The PDK used here is IHP SG13G2 with a modified .lib file: the timing, capacitance and power values were changed, while the .lef, .gds and wire RC files are unchanged. All results below are for the modified .lib, and differ from what the original PDK gives.

--- config.mk ---
export PLATFORM = ihp-sg13g2
export DESIGN_NAME = lsu
export DESIGN_NICKNAME = d
export VERILOG_FILES = /design/src/rtl/lsu.sv
export SDC_FILE = /design/constraint.sdc
export NUM_CORES = 1
export LEC_CHECK = 0
export BUFFER_PORTS_ARGS = -buffer_cell sg13g2_buf_4
export CAP_MARGIN = 40
export CELL_PAD_IN_SITES_DETAIL_PLACEMENT = 0
export CELL_PAD_IN_SITES_GLOBAL_PLACEMENT = 1
export CORE_ASPECT_RATIO = 2
export CORE_MARGIN = 20
export CORE_UTILIZATION = 35
export DETAILED_ROUTE_END_ITERATION = 16
export GPL_TIMING_DRIVEN = 0
export HOLD_SLACK_MARGIN = 0.02
export LIB_FILES = /design/modified/sg13g2_stdcell_typ_1p20V_25C.lib
export PLACE_DENSITY = 0.78
export SYNTH_ARGS = -nofsm -noshare
export SYNTH_HDL_FRONTEND = slang
export SYNTH_SLANG_ARGS = --single-unit
--- constraint.sdc ---
create_clock -name clk -period 4.2 [get_ports clk]
set_input_delay 0.21 -clock clk [delete_from_list [all_inputs] [get_ports clk]]
set_output_delay 0.21 -clock clk [all_outputs]
set_load 0.005 [all_outputs]
--- src/rtl/lsu.sv ---
// RV32I MEM-stage load/store unit: one req/gnt/rvalid transaction per memory op,
// with store byte-lane steering, load extraction/extension and pipeline stall.
module lsu (
   input  logic        clk,
   input  logic        rst,
   input  logic        ex_valid,
   input  logic        ex_load,
   input  logic        ex_store,
   input  logic [2:0]  ex_funct3,
   input  logic [31:0] ex_addr,
   input  logic [31:0] ex_wdata,
   output logic        stall,
   output logic [31:0] ld_data,
   output logic        ld_valid,
   output logic        misalign,
   output logic        mem_req,
   output logic        mem_we,
   output logic [31:0] mem_addr,
   output logic [31:0] mem_wdata,
   output logic [3:0]  mem_be,
   input  logic        mem_gnt,
   input  logic        mem_rvalid,
   input  logic [31:0] mem_rdata
);

   typedef enum logic [1:0] {S_IDLE, S_REQ, S_WAIT, S_DONE} state_t;

   state_t      state_q, state_d;
   logic [29:0] waddr_q;
   logic [1:0]  off_q;
   logic [2:0]  f3_q;
   logic        we_q;
   logic [3:0]  be_q, be_d;
   logic [31:0] wdata_q, wdata_d;
   logic [31:0] ld_data_q, ld_data_d;

   logic        op, is_b, is_h, mis_cond, issue, go;

   // ---------------- issue decode ----------------
   assign op       = ex_load | ex_store;
   assign is_b     = (ex_funct3 == 3'b000) | (ex_funct3 == 3'b100);
   assign is_h     = (ex_funct3 == 3'b001) | (ex_funct3 == 3'b101);
   assign mis_cond = (is_h & ex_addr[0]) | (~is_b & ~is_h & (|ex_addr[1:0]));
   assign issue    = (state_q == S_IDLE) & ex_valid & op;
   assign go       = issue & ~mis_cond;
   assign misalign = issue & mis_cond;

   always_comb begin
      be_d = 4'b1111;
      if (ex_store) begin
         if (is_b)      be_d = 4'b0001 << ex_addr[1:0];
         else if (is_h) be_d = 4'b0011 << ex_addr[1:0];
      end
   end

   // Each lane carries the byte it would hold after replication of the store operand.
   for (genvar k = 0; k < 4; k++) begin : g_lane
      always_comb begin
         wdata_d[8*k +: 8] = ex_wdata[8*k +: 8];
         if (is_b)      wdata_d[8*k +: 8] = ex_wdata[7:0];
         else if (is_h) wdata_d[8*k +: 8] = ex_wdata[8*(k%2) +: 8];
      end
   end

   // ---------------- load extraction ----------------
   logic [31:0] shifted;
   logic        ld_b, ld_h, ld_u;

   assign shifted = mem_rdata >> {off_q, 3'b000};
   assign ld_b    = (f3_q == 3'b000) | (f3_q == 3'b100);
   assign ld_h    = (f3_q == 3'b001) | (f3_q == 3'b101);
   assign ld_u    = f3_q[2];

   always_comb begin
      ld_data_d = shifted;
      if (ld_b)      ld_data_d = {{24{~ld_u & shifted[7]}}, shifted[7:0]};
      else if (ld_h) ld_data_d = {{16{~ld_u & shifted[15]}}, shifted[15:0]};
   end

   // ---------------- FSM ----------------
   always_comb begin
      state_d = state_q;
      case (state_q)
         S_IDLE:  if (go) state_d = S_REQ;
         S_REQ:   if (mem_gnt) state_d = we_q ? S_DONE : S_WAIT;
         S_WAIT:  if (mem_rvalid) state_d = S_DONE;
         S_DONE:  state_d = S_IDLE;
         default: state_d = S_IDLE;
      endcase
   end

   always_ff @(posedge clk or posedge rst) begin
      if (rst) begin
         state_q   <= S_IDLE;
         waddr_q   <= '0;
         off_q     <= '0;
         f3_q      <= '0;
         we_q      <= 1'b0;
         be_q      <= '0;
         wdata_q   <= '0;
         ld_data_q <= '0;
      end else begin
         state_q <= state_d;
         if (go) begin
            waddr_q <= ex_addr[31:2];
            off_q   <= ex_addr[1:0];
            f3_q    <= ex_funct3;
            we_q    <= ex_store;
            be_q    <= be_d;
            wdata_q <= wdata_d;
         end
         if ((state_q == S_WAIT) && mem_rvalid) ld_data_q <= ld_data_d;
      end
   end

   // Outputs decode straight from state so reset drops mem_req/ld_valid at once.
   assign stall     = go | (state_q == S_REQ) | (state_q == S_WAIT);
   assign mem_req   = (state_q == S_REQ);
   assign mem_we    = we_q;
   assign mem_addr  = {waddr_q, 2'b00};
   assign mem_wdata = wdata_q;
   assign mem_be    = be_q;
   assign ld_data   = ld_data_q;
   assign ld_valid  = (state_q == S_DONE) & ~we_q;

endmodule

--- ihp-sg13g2_excerpts/config.mk ---
# From ihp-sg13g2/config.mk (excerpt)
# A value set with ?= is a default, which the design's own settings replace.
export DONT_USE_CELLS += \
sg13g2_lgcp_1 \
sg13g2_sighold \
sg13g2_slgcp_1 \
sg13g2_dfrbp_2
export MIN_ROUTING_LAYER    ?= Metal2
export MAX_ROUTING_LAYER    ?= Metal5
--- ihp-sg13g2_excerpts/tech.lef ---
# From ihp-sg13g2/lef/sg13g2_tech.lef (excerpt)
LAYER Metal1
  TYPE ROUTING ;
  DIRECTION HORIZONTAL ;
  PITCH 0.42 ;
  WIDTH 0.16 ;
END Metal1
LAYER Metal2
  TYPE ROUTING ;
  DIRECTION VERTICAL ;
  PITCH 0.48 ;
  WIDTH 0.20 ;
END Metal2
LAYER Metal3
  TYPE ROUTING ;
  DIRECTION HORIZONTAL ;
  PITCH 0.42 ;
  WIDTH 0.20 ;
END Metal3
LAYER Metal4
  TYPE ROUTING ;
  DIRECTION VERTICAL ;
  PITCH 0.48 ;
  WIDTH 0.20 ;
END Metal4
LAYER Metal5
  TYPE ROUTING ;
  DIRECTION HORIZONTAL ;
  PITCH 0.42 ;
  WIDTH 0.20 ;
END Metal5
# From ihp-sg13g2/lef/sg13g2_stdcell.lef (excerpt)
SITE CoreSite
  CLASS CORE ;
  SIZE 0.48 BY 3.78 ;
END CoreSite
--- ihp-sg13g2_excerpts/setRC.tcl ---
# From ihp-sg13g2/setRC.tcl (excerpt)
# kohm/um and pF/um, for estimates until the routed wires are extracted.
set_layer_rc -layer Metal2 -resistance 2.53519E-03 -capacitance 1.69121E-04
set_layer_rc -layer Metal3 -resistance 1.54329E-03 -capacitance 1.82832E-04
set_layer_rc -layer Metal4 -resistance 6.31424E-04 -capacitance 1.66454E-04
set_layer_rc -layer Metal5 -resistance 6.84051E-04 -capacitance 8.57431E-05
set_wire_rc -signal -resistance 2.07259E-03 -capacitance 1.73072E-04
set_wire_rc -clock -resistance 2.48603E-03 -capacitance 1.44812E-04
--- ihp-sg13g2_excerpts/modified/cells.lib ---
/* Modified .lib (not the original IHP SG13G2 values) */
/* An excerpt, not the whole library; the values are the modified ones that the flow read. Cells:
   for some kinds of gate, the type with the most instances after synthesis (run 1). Some cells of
   the worst setup path after synthesis (run 1) are included. Delay tables are given for some arcs
   of that path, cut to the rows and columns near its slews and loads. Of an arc's conditions, only
   those that set its delay on the path are kept. The other tables are samples, cut to their first
   index points. Everything else is left out. */
/* /design/modified/sg13g2_stdcell_typ_1p20V_25C.lib (modified) */
library (sg13g2_stdcell_typ_1p20V_25C) {
  delay_model : table_lookup;
  capacitive_load_unit (1,pf);
  leakage_power_unit : "1pW";
  time_unit : "1ns";
  voltage_unit : "1V";
  nom_voltage : 1.2;
  power_lut_template (POWER_7x7ds1) {
    variable_1 : input_transition_time;
    variable_2 : total_output_net_capacitance;
  }
  lu_table_template (TIMING_DELAY_7x7ds1) {
    variable_1 : input_net_transition;
    variable_2 : total_output_net_capacitance;
  }
  power_lut_template (passive_POWER_7x1ds1) {
    variable_1 : input_transition_time;
  }
  cell (sg13g2_a21oi_1) {
    area : 9.072;
    cell_leakage_power : 255.284;
    pin (Y) {
      direction : "output";
      function : "!((A1*A2)+B1)";
      internal_power () {
        related_pin : "B1";
        rise_power (POWER_7x7ds1) {
          index_1 ("0.0186, 0.0966, 0.174");
          index_2 ("0.001, 0.0234, 0.039");
          values ( \
            "0.00222683, 0.00267113, 0.00263014", \
            "0.0021678, 0.00242401, 0.0024717", \
            "0.00232072, 0.002348, 0.00240708" \
          );
        }
      }
    }
    pin (A1) {
      direction : "input";
      capacitance : 0.00268239;
    }
    pin (A2) {
      direction : "input";
      capacitance : 0.00271405;
    }
    pin (B1) {
      direction : "input";
      capacitance : 0.00256168;
    }
  }
  cell (sg13g2_a22oi_1) {
    area : 10.8486;
    pin (Y) {
      direction : "output";
      function : "!((A1*A2)+(B1*B2))";
      timing () {
        related_pin : "B1";
        timing_sense : negative_unate;
        timing_type : combinational;
        when : "(A1 * !A2)";
        cell_rise (TIMING_DELAY_7x7ds1) {
          index_1 ("0.0186, 0.0966");
          index_2 ("0.001, 0.0234");
          values ( \
            "0.0587226, 0.194964", \
            "0.0902214, 0.231984" \
          );
        }
      }
    }
    pin (A1) {
      direction : "input";
      capacitance : 0.00276221;
    }
    pin (A2) {
      direction : "input";
      capacitance : 0.00275516;
    }
    pin (B1) {
      direction : "input";
      capacitance : 0.0027037;
    }
    pin (B2) {
      direction : "input";
      capacitance : 0.0026837;
    }
  }
  cell (sg13g2_and2_1) {
    area : 9.072;
    cell_leakage_power : 317.879;
    pin (X) {
      direction : "output";
      function : "(A*B)";
      timing () {
        related_pin : "A";
        timing_sense : positive_unate;
        timing_type : combinational;
        cell_rise (TIMING_DELAY_7x7ds1) {
          index_1 ("0.0186, 0.0966");
          index_2 ("0.001, 0.0234, 0.039");
          values ( \
            "0.0895016, 0.182361, 0.24136", \
            "0.132958, 0.227131, 0.286027" \
          );
        }
      }
    }
    pin (A) {
      direction : "input";
      capacitance : 0.00272054;
    }
    pin (B) {
      direction : "input";
      capacitance : 0.00271365;
    }
  }
  cell (sg13g2_buf_16) {
    area : 45.36;
    pin (X) {
      direction : "output";
      function : "A";
      timing () {
        related_pin : "A";
        timing_sense : positive_unate;
        timing_type : combinational;
        cell_fall (TIMING_DELAY_7x7ds1) {
          index_1 ("0.0186, 0.0966");
          index_2 ("0.001, 0.3744");
          values ( \
            "0.0807973, 0.165837", \
            "0.128201, 0.214897" \
          );
        }
      }
    }
    pin (A) {
      direction : "input";
      capacitance : 0.0129579;
    }
  }
  cell (sg13g2_buf_2) {
    area : 9.072;
    cell_leakage_power : 237.824;
    pin (X) {
      direction : "output";
      function : "A";
    }
    pin (A) {
      direction : "input";
      capacitance : 0.00199064;
    }
  }
  cell (sg13g2_dfrbpq_1) {
    area : 48.9888;
    cell_leakage_power : 1281.4;
    pin (Q) {
      direction : "output";
      function : "IQ";
      timing () {
        related_pin : "CLK";
        timing_sense : non_unate;
        timing_type : rising_edge;
        cell_fall (TIMING_DELAY_7x7ds1) {
          index_1 ("0.0186, 0.0966, 0.174");
          index_2 ("0.001, 0.0234");
          values ( \
            "0.239142, 0.324133", \
            "0.297436, 0.382622", \
            "0.336624, 0.421766" \
          );
        }
      }
    }
    pin (CLK) {
      direction : "input";
      capacitance : 0.00213265;
      internal_power () {
        rise_power (passive_POWER_7x1ds1) {
          index_1 ("0.0186, 0.0966");
          values ( \
            "0.0106049, 0.0102341" \
          );
        }
      }
    }
    pin (D) {
      direction : "input";
      capacitance : 0.00109311;
    }
    pin (RESET_B) {
      direction : "input";
      capacitance : 0.00391673;
    }
    ff (IQ,IQN) {
      clear : "RESET_B'";
      clocked_on : "CLK";
      next_state : "D";
    }
  }
  cell (sg13g2_inv_1) {
    area : 5.4432;
    cell_leakage_power : 81.2741;
    pin (Y) {
      direction : "output";
      function : "!(A)";
      timing () {
        related_pin : "A";
        timing_sense : negative_unate;
        timing_type : combinational;
        cell_rise (TIMING_DELAY_7x7ds1) {
          index_1 ("0.0186, 0.0966, 0.174");
          index_2 ("0.001, 0.0234");
          values ( \
            "0.0207703, 0.0857459", \
            "0.0402317, 0.128653", \
            "0.0499539, 0.16264" \
          );
        }
      }
    }
    pin (A) {
      direction : "input";
      capacitance : 0.00249468;
    }
  }
  cell (sg13g2_mux2_1) {
    area : 18.144;
    cell_leakage_power : 403.996;
    pin (X) {
      direction : "output";
      function : "(!S*A0)+(S*A1)";
      internal_power () {
        related_pin : "S";
        rise_power (POWER_7x7ds1) {
          index_1 ("0.0186, 0.0966");
          index_2 ("0.001, 0.0234, 0.039");
          values ( \
            "0.0109829, 0.0114434, 0.0114767", \
            "0.0108724, 0.0113095, 0.0113802" \
          );
        }
      }
    }
    pin (A0) {
      direction : "input";
      capacitance : 0.00261372;
    }
    pin (A1) {
      direction : "input";
      capacitance : 0.00271153;
    }
    pin (S) {
      direction : "input";
      capacitance : 0.00474729;
    }
  }
  cell (sg13g2_mux4_1) {
    area : 38.1024;
    pin (X) {
      direction : "output";
      function : "(A0*(!S0*!S1))+(A1*(S0*!S1))+(A2*(!S0*S1))+(A3*(S0*S1))";
      timing () {
        related_pin : "S0";
        timing_sense : negative_unate;
        timing_type : combinational;
        when : "(A2 * !A3 * S1)";
        cell_rise (TIMING_DELAY_7x7ds1) {
          index_1 ("0.0186, 0.0966, 0.174");
          index_2 ("0.001, 0.0234");
          values ( \
            "0.263668, 0.384603", \
            "0.31962, 0.441043", \
            "0.357355, 0.478159" \
          );
        }
      }
    }
    pin (A0) {
      direction : "input";
      capacitance : 0.00261546;
    }
    pin (A1) {
      direction : "input";
      capacitance : 0.00259416;
    }
    pin (A2) {
      direction : "input";
      capacitance : 0.00261419;
    }
    pin (A3) {
      direction : "input";
      capacitance : 0.00267224;
    }
    pin (S0) {
      direction : "input";
      capacitance : 0.00775385;
    }
    pin (S1) {
      direction : "input";
      capacitance : 0.00471697;
    }
  }
  cell (sg13g2_nand2_1) {
    area : 7.2576;
    cell_leakage_power : 191.74;
    pin (Y) {
      direction : "output";
      function : "!(A*B)";
      timing () {
        related_pin : "A";
        timing_sense : negative_unate;
        timing_type : combinational;
        cell_rise (TIMING_DELAY_7x7ds1) {
          index_1 ("0.0186, 0.0966");
          index_2 ("0.001, 0.0234, 0.039");
          values ( \
            "0.020219, 0.0773057, 0.115785", \
            "0.038898, 0.115267, 0.155119" \
          );
        }
      }
    }
    pin (A) {
      direction : "input";
      capacitance : 0.00222217;
    }
    pin (B) {
      direction : "input";
      capacitance : 0.00229315;
    }
  }
  cell (sg13g2_nor2_2) {
    area : 10.8864;
    pin (Y) {
      direction : "output";
      function : "!(A+B)";
      timing () {
        related_pin : "B";
        timing_sense : negative_unate;
        timing_type : combinational;
        cell_fall (TIMING_DELAY_7x7ds1) {
          index_1 ("0.0966, 0.174");
          index_2 ("0.001, 0.0234");
          values ( \
            "0.0583363, 0.131445", \
            "0.0733585, 0.170425" \
          );
        }
      }
    }
    pin (A) {
      direction : "input";
      capacitance : 0.00615152;
    }
    pin (B) {
      direction : "input";
      capacitance : 0.00594058;
    }
  }
  cell (sg13g2_nor2b_1) {
    area : 9.072;
    cell_leakage_power : 237.07;
    pin (Y) {
      direction : "output";
      function : "!(A+!B_N)";
    }
    pin (A) {
      direction : "input";
      capacitance : 0.00309889;
    }
    pin (B_N) {
      direction : "input";
      capacitance : 0.00240189;
    }
  }
  cell (sg13g2_o21ai_1) {
    area : 9.072;
    cell_leakage_power : 177.296;
    pin (Y) {
      direction : "output";
      function : "!((A1+A2)*B1)";
      timing () {
        related_pin : "A1";
        timing_sense : negative_unate;
        timing_type : combinational;
        cell_rise (TIMING_DELAY_7x7ds1) {
          index_1 ("0.0186, 0.0966, 0.174");
          index_2 ("0.001, 0.0234, 0.039");
          values ( \
            "0.0675099, 0.225863, 0.334294", \
            "0.0963018, 0.258592, 0.367309", \
            "0.115023, 0.286603, 0.395717" \
          );
        }
      }
    }
    pin (A1) {
      direction : "input";
      capacitance : 0.00357384;
    }
    pin (A2) {
      direction : "input";
      capacitance : 0.00354104;
    }
    pin (B1) {
      direction : "input";
      capacitance : 0.00340221;
    }
  }
  cell (sg13g2_or2_1) {
    area : 9.072;
    cell_leakage_power : 274.599;
    pin (X) {
      direction : "output";
      function : "(A+B)";
    }
    pin (A) {
      direction : "input";
      capacitance : 0.00180219;
    }
    pin (B) {
      direction : "input";
      capacitance : 0.0016769;
    }
  }
  cell (sg13g2_or3_1) {
    area : 12.7008;
    pin (X) {
      direction : "output";
      function : "(A+B+C)";
      timing () {
        related_pin : "C";
        timing_sense : positive_unate;
        timing_type : combinational;
        cell_fall (TIMING_DELAY_7x7ds1) {
          index_1 ("0.0186, 0.0966, 0.174");
          index_2 ("0.001, 0.0234");
          values ( \
            "0.127283, 0.211717", \
            "0.159675, 0.244844", \
            "0.185732, 0.272379" \
          );
        }
      }
    }
    pin (A) {
      direction : "input";
      capacitance : 0.00189379;
    }
    pin (B) {
      direction : "input";
      capacitance : 0.00184517;
    }
    pin (C) {
      direction : "input";
      capacitance : 0.00175425;
    }
  }
  cell (sg13g2_tielo) {
    area : 7.2576;
    cell_leakage_power : 108.754;
    pin (L_LO) {
      direction : "output";
      function : "0";
    }
  }
}
Results with the modified .lib:
Cells and area after synthesis (run 1), for the excerpt's cell types.
Instances and area: mux2_1 (number 113, area of all instances 2050.3 µm²); dfrbpq_1 (number 106, area of all instances 5192.8 µm²); a21oi_1 (number 34, area of all instances 308.4 µm²); inv_1 (number 29, area of all instances 157.9 µm²); a22oi_1 (number 26, area of all instances 282.1 µm²); o21ai_1 (number 22, area of all instances 199.6 µm²); nand2_1 (number 18, area of all instances 130.6 µm²); nor2b_1 (number 17, area of all instances 154.2 µm²); buf_2 (number 12, area of all instances 108.9 µm²); or2_1 (number 9, area of all instances 81.6 µm²); and2_1 (number 5, area of all instances 45.4 µm²); nor2_2 (number 3, area of all instances 32.7 µm²); buf_16 (number 2, area of all instances 90.7 µm²); or3_1 (number 2, area of all instances 25.4 µm²); mux4_1 (number 1, area of all instances 38.1 µm²); tielo (number 1, area of all instances 7.3 µm²); other types (14) (number 54, area of all instances 676.8 µm²); all cells (number 454, area of all instances 9582.7 µm²).

Worst setup path after synthesis (run 1), arc by arc. No wires, ideal clock.

Path type: reg2reg. Launch clock arrival: 0.0000 ns.

Arc by arc: dfrbpq_1 (timing arc CLK -> Q, transitions rise -> fall, input transition 0.0000 ns, fanout 1, load 0.0127 pF, cell delay 0.2698 ns); buf_16 (timing arc A -> X, transitions fall -> fall, input transition 0.0746 ns, fanout 10, load 0.0404 pF, cell delay 0.1239 ns); mux4_1 (timing arc S0 -> X, transitions fall -> rise, input transition 0.0324 ns, fanout 4, load 0.0163 pF, cell delay 0.3563 ns); nor2_2 (timing arc B -> Y, transitions rise -> fall, input transition 0.1289 ns, fanout 1, load 0.0017 pF, cell delay 0.0671 ns); or3_1 (timing arc C -> X, transitions fall -> fall, input transition 0.0446 ns, fanout 1, load 0.0064 pF, cell delay 0.1585 ns); buf_8 (timing arc A -> X, transitions fall -> fall, input transition 0.0504 ns, fanout 7, load 0.0283 pF, cell delay 0.1125 ns); buf_16 (timing arc A -> X, transitions fall -> fall, input transition 0.0348 ns, fanout 10, load 0.0258 pF, cell delay 0.0963 ns); a22oi_1 (timing arc B1 -> Y, transitions fall -> rise, input transition 0.0274 ns, fanout 1, load 0.0011 pF, cell delay 0.0628 ns).

Data arrival time: 1.2472 ns. Required time: 4.0042 ns. Path slack: 2.7570 ns.

Results with the modified .lib:
==> results.py, run 1 <==
metrics = {
    "timing": {
        "drv_fanout": 1,
        "setup_slack_ns": 1.83,
        "finalCritPeriodShare": 0.564,
        "finalSetupTns_ns": 0,
        "clock_skew_ns": 0.00278,
        "tightest_slew_ns": 0.376,
        "setup_violations": 0,
        "min_period_ns": 2.37,
        "relSlewSlack": 0.850,
        "slew_violations": 0,
        "rsz0062_at_grt": "false",
        "hold_violations": 0,
        "max_freq_mhz": 422,
    },
    "cells_and_area": {
        "multiInputGateArea_sq_mm": 0.00366,
        "nNetsFinal": 829,
        "area_growth_pct": 42.7,
        "drive_gt1_frac": 0.356,
        "fill_cells": 1480,
        "n_antenna_cell": 0,
        "regArea_sq_mm": 0.00519,
    },
    "place": {
        "port_buffers": 206,
        "place_congestion": 0.610,
        "post-dp-hpwl_um": 23300,
        "pre_cts_ws_ns": 1.89,
    },
    "setup_path": {
        "slowest_stage": "mux2_1",
        "reg2reg_from": "off_q[0]",
        "required_ns": 4.35,
        "arrival_ns": 2.52,
        "setup.worst_path.class": "reg2reg",
        "cpPeakStageDelay_ns": 0.33,
        "r2r_slack_ns": 1.83,
        "r2r.worst_path.cells": 9,
        "critPathLaunchType": "flip-flop",
        "crit_top_cell": "buf_1",
        "worst-path-max-fanout": 8,
        "crit_path_end_kind": "flip-flop",
        "r2r-end": "ld_data[23]",
        "timing.critical_path.cells": "buf_16 > buf_1 > buf_4 > buf_1 > buf_2 > buf_1 > mux2_1 > a21oi_1 > a22oi_1",
    },
    "clock_network": {
        "cts-htree-levels": 4,
        "clk_latency_ns": 0.35,
        "numCtsBuffers": 17,
        "post_cts_resize_count": 0,
        "ctsLongestPathBuffers": 2,
        "cts_setup_buffers": 0,
        "postCtsHoldBufs": 0,
        "root_buffer": "buf_8",
        "clock-sinks": 106,
        "cts_tree": "done",
        "path_clk_slew_ns": 0.04,
    },
    "run_status": {
        "status": "finished, violations left",
        "violations": "fanout limit",
    },
    "pwr": {
        "p_leak_nw": 1750,
        "ir_drop_mv": 4.93,
        "powerDensity_mw_per_mm2": 386,
    },
    "routing": {
        "routedWlPerCell_um": 37.8,
        "drc_errors": 0,
        "first_pass_iters": 4,
        "vias": 4441,
        "initialDrtViolationCount": 220,
        "drtAntennaViolNets": 0,
        "viasPerCell": 6.11,
        "finalWirelength_um": 27500,
    },
    "die": {
        "die_area_sq_mm": 0.0430,
        "num_tap_cells": 0,
        "num_rows": 61,
        "core_sq_mm": 0.0269,
        "die_w_um": 157,
        "start_util": 0.356,
        "die_y_um": 274,
        "pin_count": 211,
    },
    "yosys": {
        "synth_cell_type_count": 30,
        "ys_warn_count": 1,
        "ys.flop_type": "dfrbpq_1",
        "synthTopCellsByCount": "113 x mux2_1, 106 x dfrbpq_1, 34 x a21oi_1, 29 x inv_1, 26 x a22oi_1",
        "synth.area.top_cells": "dfrbpq_1 54%, mux2_1 21%, a21oi_1 3.2%, a22oi_1 2.9%, o21ai_1 2.1%",
        "seq_area_frac_synth": 0.542,
        "ys_seq_elements": 106,
        "netlist.area_leader.share": 0.542,
        "post_synth.cell_area_avg_sq_um": 21.1,
        "synth_cells": 454,
        "yosys.area.top_type": "dfrbpq_1",
        "synth_most_common_cell": "mux2_1",
        "netlist_area_sq_mm": 0.00958,
    },
    "global_route": {
        "grt_max_degree": 17,
        "globalRouteOverflowTotal": 0,
        "grt_pass1_vias": 4784,
        "antenna_found_initial": 0,
        "grt_pass1_wl_um": 39300,
        "grt_util_all_layers": 0.0869,
    },
    "min_path": {
        "whs_path_depth": 2,
        "worstHoldStart": "mem_gnt",
        "holdCritPathClass": "in2reg",
        "hold_end": "state_q[1]",
    },
    "flow_run": {
        "maxCapViolations": 0,
    },
}
how the worst max path moves through the flow:
stage / startpoint / to / slack (ns) / cells after the start
2_1_floorplan: rst / f3_q[0] / 2.10 / 1
3_3_place_gp: rst / waddr_q[26] / 1.31 / 2
3_5_place_dp: off_q[0] / ld_data[23] / 1.89 / 9
4_1_cts: off_q[0] / ld_data[23] / 1.86 / 9
5_1_grt: off_q[0] / ld_data[23] / 1.71 / 9
6_report: off_q[0] / ld_data[23] / 1.83 / 9
sequential cells by signal, summed over array words and instances, names as in the netlist:
| name | flops |
|---|---|
| off_q | 2 |
| waddr_q | 30 |
| f3_q | 3 |
| mem_wdata | 32 |
| mem_be | 4 |
| state_q | 2 |
| mem_we | 1 |
| ld_data | 32 |
critical path: cells and delay by family (launching register included):
family	cells	cell delay [ns]
AO/OA/AOI/OAI	2	0.22
buffers and inverters	6	1.32
flip-flops	1	0.31
multiplexers	1	0.33
cell usage in the layout, fill, tap and decap left out, types with 12 or more instances in the layout:
cell type  count
buf_16        18
a22oi_1       26
a21oi_1       34
buf_1         54
o21ai_1       22
inv_1         35
nand2_1       18
nor2b_1       17
buf_4        213
buf_2         12
mux2_1       113
dfrbpq_1     106
metrics by stage:
step / hold slack, ns / utilization / cells / cell area, sq um / total power, mW
6_report: 0.0876 / 0.508 / 727 / 13700 / 5.27
3_5_place_dp: 0.403 / 0.479 / 704 / 12900 / 4.16
4_1_cts: 0.0667 / 0.508 / 727 / 13700 / 5.33
5_1_grt: 0.0560 / 0.508 / 727 / 13700 / 5.50
2_1_floorplan: 0.357 / - / 455 / 9590 / 2.99
3_3_place_gp: 0.399 / 0.468 / 661 / 12600 / 4.08
final cells by class:
class | count | area share
Sequential cell | 106 | 0.380
Multi-Input combinational cell | 278 | 0.267
Timing Repair Buffer | 249 | 0.241
Clock inverter | 6 | 0.00239
Buffer | 40 | 0.0417
Inverter | 29 | 0.0115
Tie cell | 2 | 0.00106
Clock buffer | 17 | 0.0548
report_power, final:
group	total, mW	internal (mW)	switching (mW)
clock	1.15	0.889	0.259
sequential	2.11	1.95	0.160
combinational	2.01	1.42	0.589
metal layers:
layer   up-vias  part of all wire  global-route usage  routed length, um
Metal1     2210                 -                   -                  -
Metal5        -                 0                   0                  0
Metal2     2104              0.50               0.215              13600
Metal3      127              0.45               0.136              12300
Metal4        0             0.055             0.00382               1520
kinds of logic (layout without fill, tap and decap cells):
kind of cell / count (synthesis) / after routing / synth area share
simple gates: 73 / 73 / 0.0680
compound gates: 91 / 91 / 0.0955
other cells: 1 / 2 / 0.000757
flops: 106 / 106 / 0.542
mux: 114 / 114 / 0.218
buf+inv: 69 / 341 / 0.0759
No activity file was read; power rests on OpenSTA's default activity.
==> run 2, diff against run 1 <==
Settings changed: ABC_AREA set to 1, PLACE_DENSITY 0.78 to 0.83.
Clock period 4.2 ns to 1.9 ns, I/O delays scaled along.
Results with the modified .lib:
==> results.py, run 2 <==
metrics = {
    "run_status": {
        "status": "finished, violations left",
        "violations": "fanout limit",
    },
    "die": {
        "num_rows": 64,
        "die_w_um": 163,
        "core_sq_mm": 0.0297,
        "start_util": 0.357,
        "num_tap_cells": 0,
        "die_y_um": 286,
        "die_area_sq_mm": 0.0467,
        "pin_count": 211,
    },
    "setup_path": {
        "r2r.worst_path.cells": 13,
        "cpPeakStageDelay_ns": 0.30,
        "critical_path_buf_inv_count": 9,
        "timing.critical_path.cells": "buf_16 > inv_8 > nand3_1 > inv_1 > nand2_2 > inv_2 > nand2_2 > buf_8 > buf_16 > buf_4 > buf_16 > buf_1 > o21ai_1",
        "slowest_stage": "dfrbpq_1",
        "worst-path-max-fanout": 8,
        "r2r_slack_ns": 0.13,
        "cp_top_family": "buffers and inverters",
        "reg2reg_from": "state_q[1]",
        "r2r-end": "mem_wdata[25]",
        "critPathLaunchType": "flip-flop",
        "crit_path_end_kind": "flip-flop",
        "crit_top_cell": "buf_16",
        "arrival_ns": 1.91,
        "setup.worst_path.class": "reg2reg",
        "required_ns": 2.04,
    },
    "cells_and_area": {
        "fill_cells": 1690,
        "drive_gt1_frac": 0.261,
        "n_antenna_cell": 0,
        "regArea_sq_mm": 0.00519,
        "final_core_util": 0.533,
        "final_common_cell": "buf_4",
        "area_growth_pct": 49.3,
        "multiInputGateArea_sq_mm": 0.00374,
        "mostFrequentLayoutCells": "215 x buf_4, 213 x nand2_1, 126 x inv_1",
        "nNetsFinal": 1180,
    },
    "routing": {
        "wl_metal3_um": 12700,
        "vias": 5912,
        "wl_metal4_um": 1420,
        "routedWlPerCell_um": 28.3,
        "finalWirelength_um": 30500,
        "initialDrtViolationCount": 340,
        "first_pass_iters": 5,
        "drtAntennaViolNets": 0,
        "metal2_length_um": 16400,
        "viasPerCell": 5.48,
        "drc_errors": 0,
    },
    "yosys": {
        "synthTopCellsByCount": "213 x nand2_1, 121 x inv_1, 106 x dfrbpq_1, 98 x o21ai_1, 87 x nand3_1",
        "synth_most_common_cell": "nand2_1",
        "yosys.area.top_type": "dfrbpq_1",
        "netlist.area_leader.share": 0.490,
        "synth_cell_type_count": 20,
        "ys.flop_type": "dfrbpq_1",
        "seq_area_frac_synth": 0.490,
        "synth_cells": 728,
        "synth.area.top_cells": "dfrbpq_1 49%, nand2_1 15%, o21ai_1 8.4%, nand3_1 7.4%, inv_1 6.2%",
        "netlist_area_sq_mm": 0.0106,
        "ys_seq_elements": 106,
        "ys_warn_count": 1,
        "post_synth.cell_area_avg_sq_um": 14.6,
    },
    "pwr": {
        "p_comb_frac": 0.391,
        "swShare": 0.209,
        "ir_drop_mv": 31.1,
        "p_leak_nw": 1850,
        "finalPower_mw": 11.7,
        "pwr-share-seq": 0.392,
        "p_int_mw": 9.25,
        "powerDensity_mw_per_mm2": 739,
        "power_switching_mw": 2.45,
        "clkPwrFrac": 0.217,
    },
    "clock_network": {
        "cts-htree-levels": 4,
        "clk_latency_ns": 0.35,
        "ctsLongestPathBuffers": 2,
        "cts_setup_buffers": 0,
        "numCtsBuffers": 17,
        "cts_tree": "done",
        "clock-sinks": 106,
        "path_clk_slew_ns": 0.04,
        "root_buffer": "buf_8",
    },
    "timing": {
        "min_period_ns": 1.77,
        "setup_violations": 0,
        "clock_skew_ns": 0.00461,
        "rsz0062_at_grt": "false",
        "hold_violations": 0,
        "tightest_slew_ns": 0.288,
        "drv_fanout": 1,
        "finalCritPeriodShare": 0.932,
        "setup_slack_ns": 0.130,
        "relSlewSlack": 0.885,
        "slew_violations": 0,
        "max_freq_mhz": 565,
    },
    "min_path": {
        "whs_path_depth": 5,
        "hold_end": "ld_data[6]",
        "holdCritPathClass": "in2reg",
        "worstHoldStart": "mem_rdata[6]",
    },
    "global_route": {
        "grt_max_degree": 17,
        "grt_pass1_wl_um": 44600,
        "grt_pass1_vias": 6033,
        "globalRouteOverflowTotal": 0,
        "grt_util_all_layers": 0.0889,
        "antenna_found_initial": 0,
    },
    "flow_run": {
        "maxCapViolations": 0,
    },
    "place": {
        "place_congestion": 0.581,
        "port_buffers": 207,
        "pre_cts_ws_ns": -0.281,
        "post-dp-hpwl_um": 24900,
    },
}
-- run 2: logic make-up after synthesis --
logic type,after synthesis,synth area share
other,1,0.000684
DFF,106,0.490
and+or+nand+nor,348,0.267
AOI/OAI and AO/OA,100,0.0862
buffers and inverters,173,0.157
-- run 2: power by group through the flow --
stage | clock, mW | sequential, mW | combinational (mW)
finish | 2.54 | 4.59 | 4.57
global route | 2.67 | 4.67 | 4.97
CTS | 2.59 | 4.60 | 4.59
detailed placement | 0 | 4.62 | 4.49
global placement | 0 | 4.61 | 4.29
floorplan | 0 | 4.59 | 1.90
-- run 2: layout make-up --
class,count,area share
timing repair buffer,326,0.280
inverter,128,0.0463
buffer,45,0.0589
clock buffer,17,0.0473
sequential,106,0.328
clock inverter,6,0.00206
multi-input combinational,448,0.236
tie,2,0.000916
-- run 2: what timing repair did --
item | in CTS | in global routing
hold buffers | 58 | 2
endpoints found under the setup margin | 42 | 34
gates resized for setup | 3 | 9
pin swaps | 0 | 1
endpoints found under the hold margin | 60 | 2
-- run 2: worst max-delay path by stage --
stage                 startpoint            end  slack (ns)  cells after the start
global placement             rst    waddr_q[14]        0.08                      2
floorplan                    rst        f3_q[0]        0.69                      1
finish                state_q[1]  mem_wdata[25]        0.13                     13
global route          state_q[1]          stall        0.01                     13
detailed placement  ex_funct3[1]   mem_wdata[0]       -0.28                     11
CTS                   state_q[1]     ld_data[7]        0.03                      9
-- run 2: metrics by stage --
step                cells  hold slack (ns)  setup TNS, ns  cell area, sq um
CTS                  1076           0.0223              0             15800
finish               1078           0.0396              0             15800
floorplan             729            0.211              0             10600
global placement      936            0.295              0             13600
detailed placement    995            0.296          -9.49             14000
global route         1078           0.0208              0             15800
-- run 2: layer usage --
layer   part of all wire  track usage
Metal3              0.41        0.127
Metal2              0.54        0.237
Metal5            0.0016            0
Metal4             0.047      0.00368
-- run 2: tightest hold or removal path: cells and delay by family --
family	cells	cell delay, ns
AOI/OAI and AO/OA	1	0.04
and+or+nand+nor	3	0.13
buffers and inverters	1	0.07
==> run 3, diff against run 2 <==
Settings changed: PLACE_DENSITY 0.83 to 0.8, SETUP_SLACK_MARGIN set to 0.5.
Clock period 1.9 ns to 2.2 ns, I/O delays scaled along.
Results with the modified .lib:
==> results.py, run 3 (same netlist as run 2, synthesis figures left out) <==
metrics = {
    "routing": {
        "metal2_length_um": 16900,
        "viasPerCell": 5.43,
        "first_pass_iters": 4,
        "wl_metal4_um": 1100,
        "drtAntennaViolNets": 0,
        "wl_metal3_um": 12800,
        "finalWirelength_um": 30800,
        "vias": 5854,
        "initialDrtViolationCount": 363,
        "routedWlPerCell_um": 28.5,
        "drc_errors": 0,
    },
    "timing": {
        "hold_violations": 0,
        "rsz0062_at_grt": "true",
        "tightest_slew_ns": 0.310,
        "setup_violations": 0,
        "relSlewSlack": 0.877,
        "finalSetupTns_ns": 0,
        "slew_violations": 0,
        "min_period_ns": 1.63,
        "max_freq_mhz": 612,
        "finalCritPeriodShare": 0.743,
        "whs_ns": 0.0459,
        "clock_skew_ns": 0.00683,
        "drv_fanout": 1,
    },
    "cells_and_area": {
        "final_common_cell": "buf_4",
        "fill_cells": 1710,
        "nNetsFinal": 1181,
        "n_antenna_cell": 0,
        "drive_gt1_frac": 0.281,
        "final_cells": 1079,
        "mostFrequentLayoutCells": "217 x buf_4, 212 x nand2_1, 125 x inv_1",
        "final_core_util": 0.536,
        "area_growth_pct": 50.3,
    },
    "die": {
        "num_tap_cells": 0,
        "die_w_um": 163,
        "core_sq_mm": 0.0297,
        "die_area_sq_mm": 0.0467,
        "start_util": 0.357,
        "num_rows": 64,
        "die_y_um": 286,
        "pin_count": 211,
    },
    "global_route": {
        "antenna_found_initial": 0,
        "grt_pass1_wl_um": 45200,
        "grt_util_all_layers": 0.0903,
        "grt_pass1_vias": 5955,
        "grt_max_degree": 17,
        "globalRouteOverflowTotal": 0,
    },
    "setup_path": {
        "critPathLaunchType": "flip-flop",
        "crit_start": "off_q[1]",
        "arrival_ns": 1.82,
        "setup.worst_path.class": "reg2reg",
        "crit_path_end_kind": "flip-flop",
        "worst-path-max-fanout": 8,
        "required_ns": 2.38,
        "reg2reg_from": "off_q[1]",
    },
    "clock_network": {
        "root_buffer": "buf_8",
        "clock-sinks": 106,
        "cts-htree-levels": 4,
        "ctsLongestPathBuffers": 2,
        "path_clk_slew_ns": 0.04,
        "numCtsBuffers": 17,
        "clk_latency_ns": 0.36,
        "cts_tree": "done",
    },
    "place": {
        "place_inst": 993,
        "post-dp-hpwl_um": 25200,
        "port_buffers": 207,
        "place_congestion": 0.583,
    },
    "run_status": {
        "violations": "fanout limit",
        "status": "finished, violations left",
    },
    "flow_run": {
        "maxCapViolations": 0,
    },
    "pwr": {
        "powerDensity_mw_per_mm2": 642,
        "ir_drop_mv": 20.2,
        "p_leak_nw": 1830,
    },
    "min_path": {
        "worstHoldStart": "mem_rdata[3]",
        "holdCritPathClass": "in2reg",
    },
}
run 3: cell types whose count changed in the layout (fill, tap and decap cells not counted), moves of 2 or more:
cell / previous run / this run
buf_1: 58 / 47
buf_16: 24 / 26
buf_2: 15 / 27
buf_4: 215 / 217
dfrbpq_1: 106 / 103
dfrbpq_2: 0 / 3
dlygate4sd3_1: 60 / 55
run 3: final cells by class:
class                   instances  area, sq um  share of cell area
flip-flops and latches        106         5200               0.326
repair buffers                327         4510               0.283
multi-input cells             448         3750               0.235
plain buffers                  45          960              0.0602
clock buffers                  17          749              0.0470
inverters                     128          735              0.0461
clock inverters                 6         32.7             0.00205
tie cells                       2         14.5            0.000911
run 3: worst paths after layout:
check | endpoint | slack [ns] | depth (start not counted)
setup / recovery | ld_data[11] | 0.57 | 11
hold / removal | ld_data[3] | 0.05 | 5
setup reg to reg | ld_data[11] | 0.57 | 11
hold reg to reg | ld_data[20] | 0.40 | 2
max in group asynchronous | mem_be[0] | 0.84 | 6
min in group asynchronous | waddr_q[21] | 0.40 | 4
run 3: power by group:
part,internal (mW),switching [mW]
registers,3.70,0.276
logic,2.68,1.37
clock network,1.70,0.502
total,8.08,2.14
run 3: repair_timing:
action / CTS / global route
resized for setup: 21 / 23
setup buffers: 2 / 6
pin swaps: 0 / 1
endpoints found under the hold margin: 58 / 0
hold buffers: 55 / 0
endpoints found under the setup margin: 77 / 79
run 3: worst max-delay path, stage by stage, from the launching register on:
cell and delay, ns:
dfrbpq_1 0.27, buf_4 0.12, buf_4 0.15, inv_4 0.04, buf_2 0.14, buf_1 0.16, buf_1 0.20, nand3_1 0.08
nand3_1 0.14, nand3_1 0.09, nand2_1 0.05, inv_1 0.03
run 3: layer usage:
metal	GRT usage	vias to the layer above	part of all wire
Metal1	-	3040	-
Metal2	0.244	2670	0.55
Metal3	0.130	144	0.42
Metal4	0	0	0.036
Metal5	0	-	0
run 3: stage by stage:
step / setup slack, ns / power (mW) / instance area, sq um
floorplan: 0.979 / 5.61 / 10600
global route: 0.460 / 10.7 / 15900
global placement: 0.350 / 7.72 / 13600
CTS: 0.502 / 10.3 / 15800
detailed placement: -0.00379 / 7.89 / 14000
finish: 0.566 / 10.2 / 15900
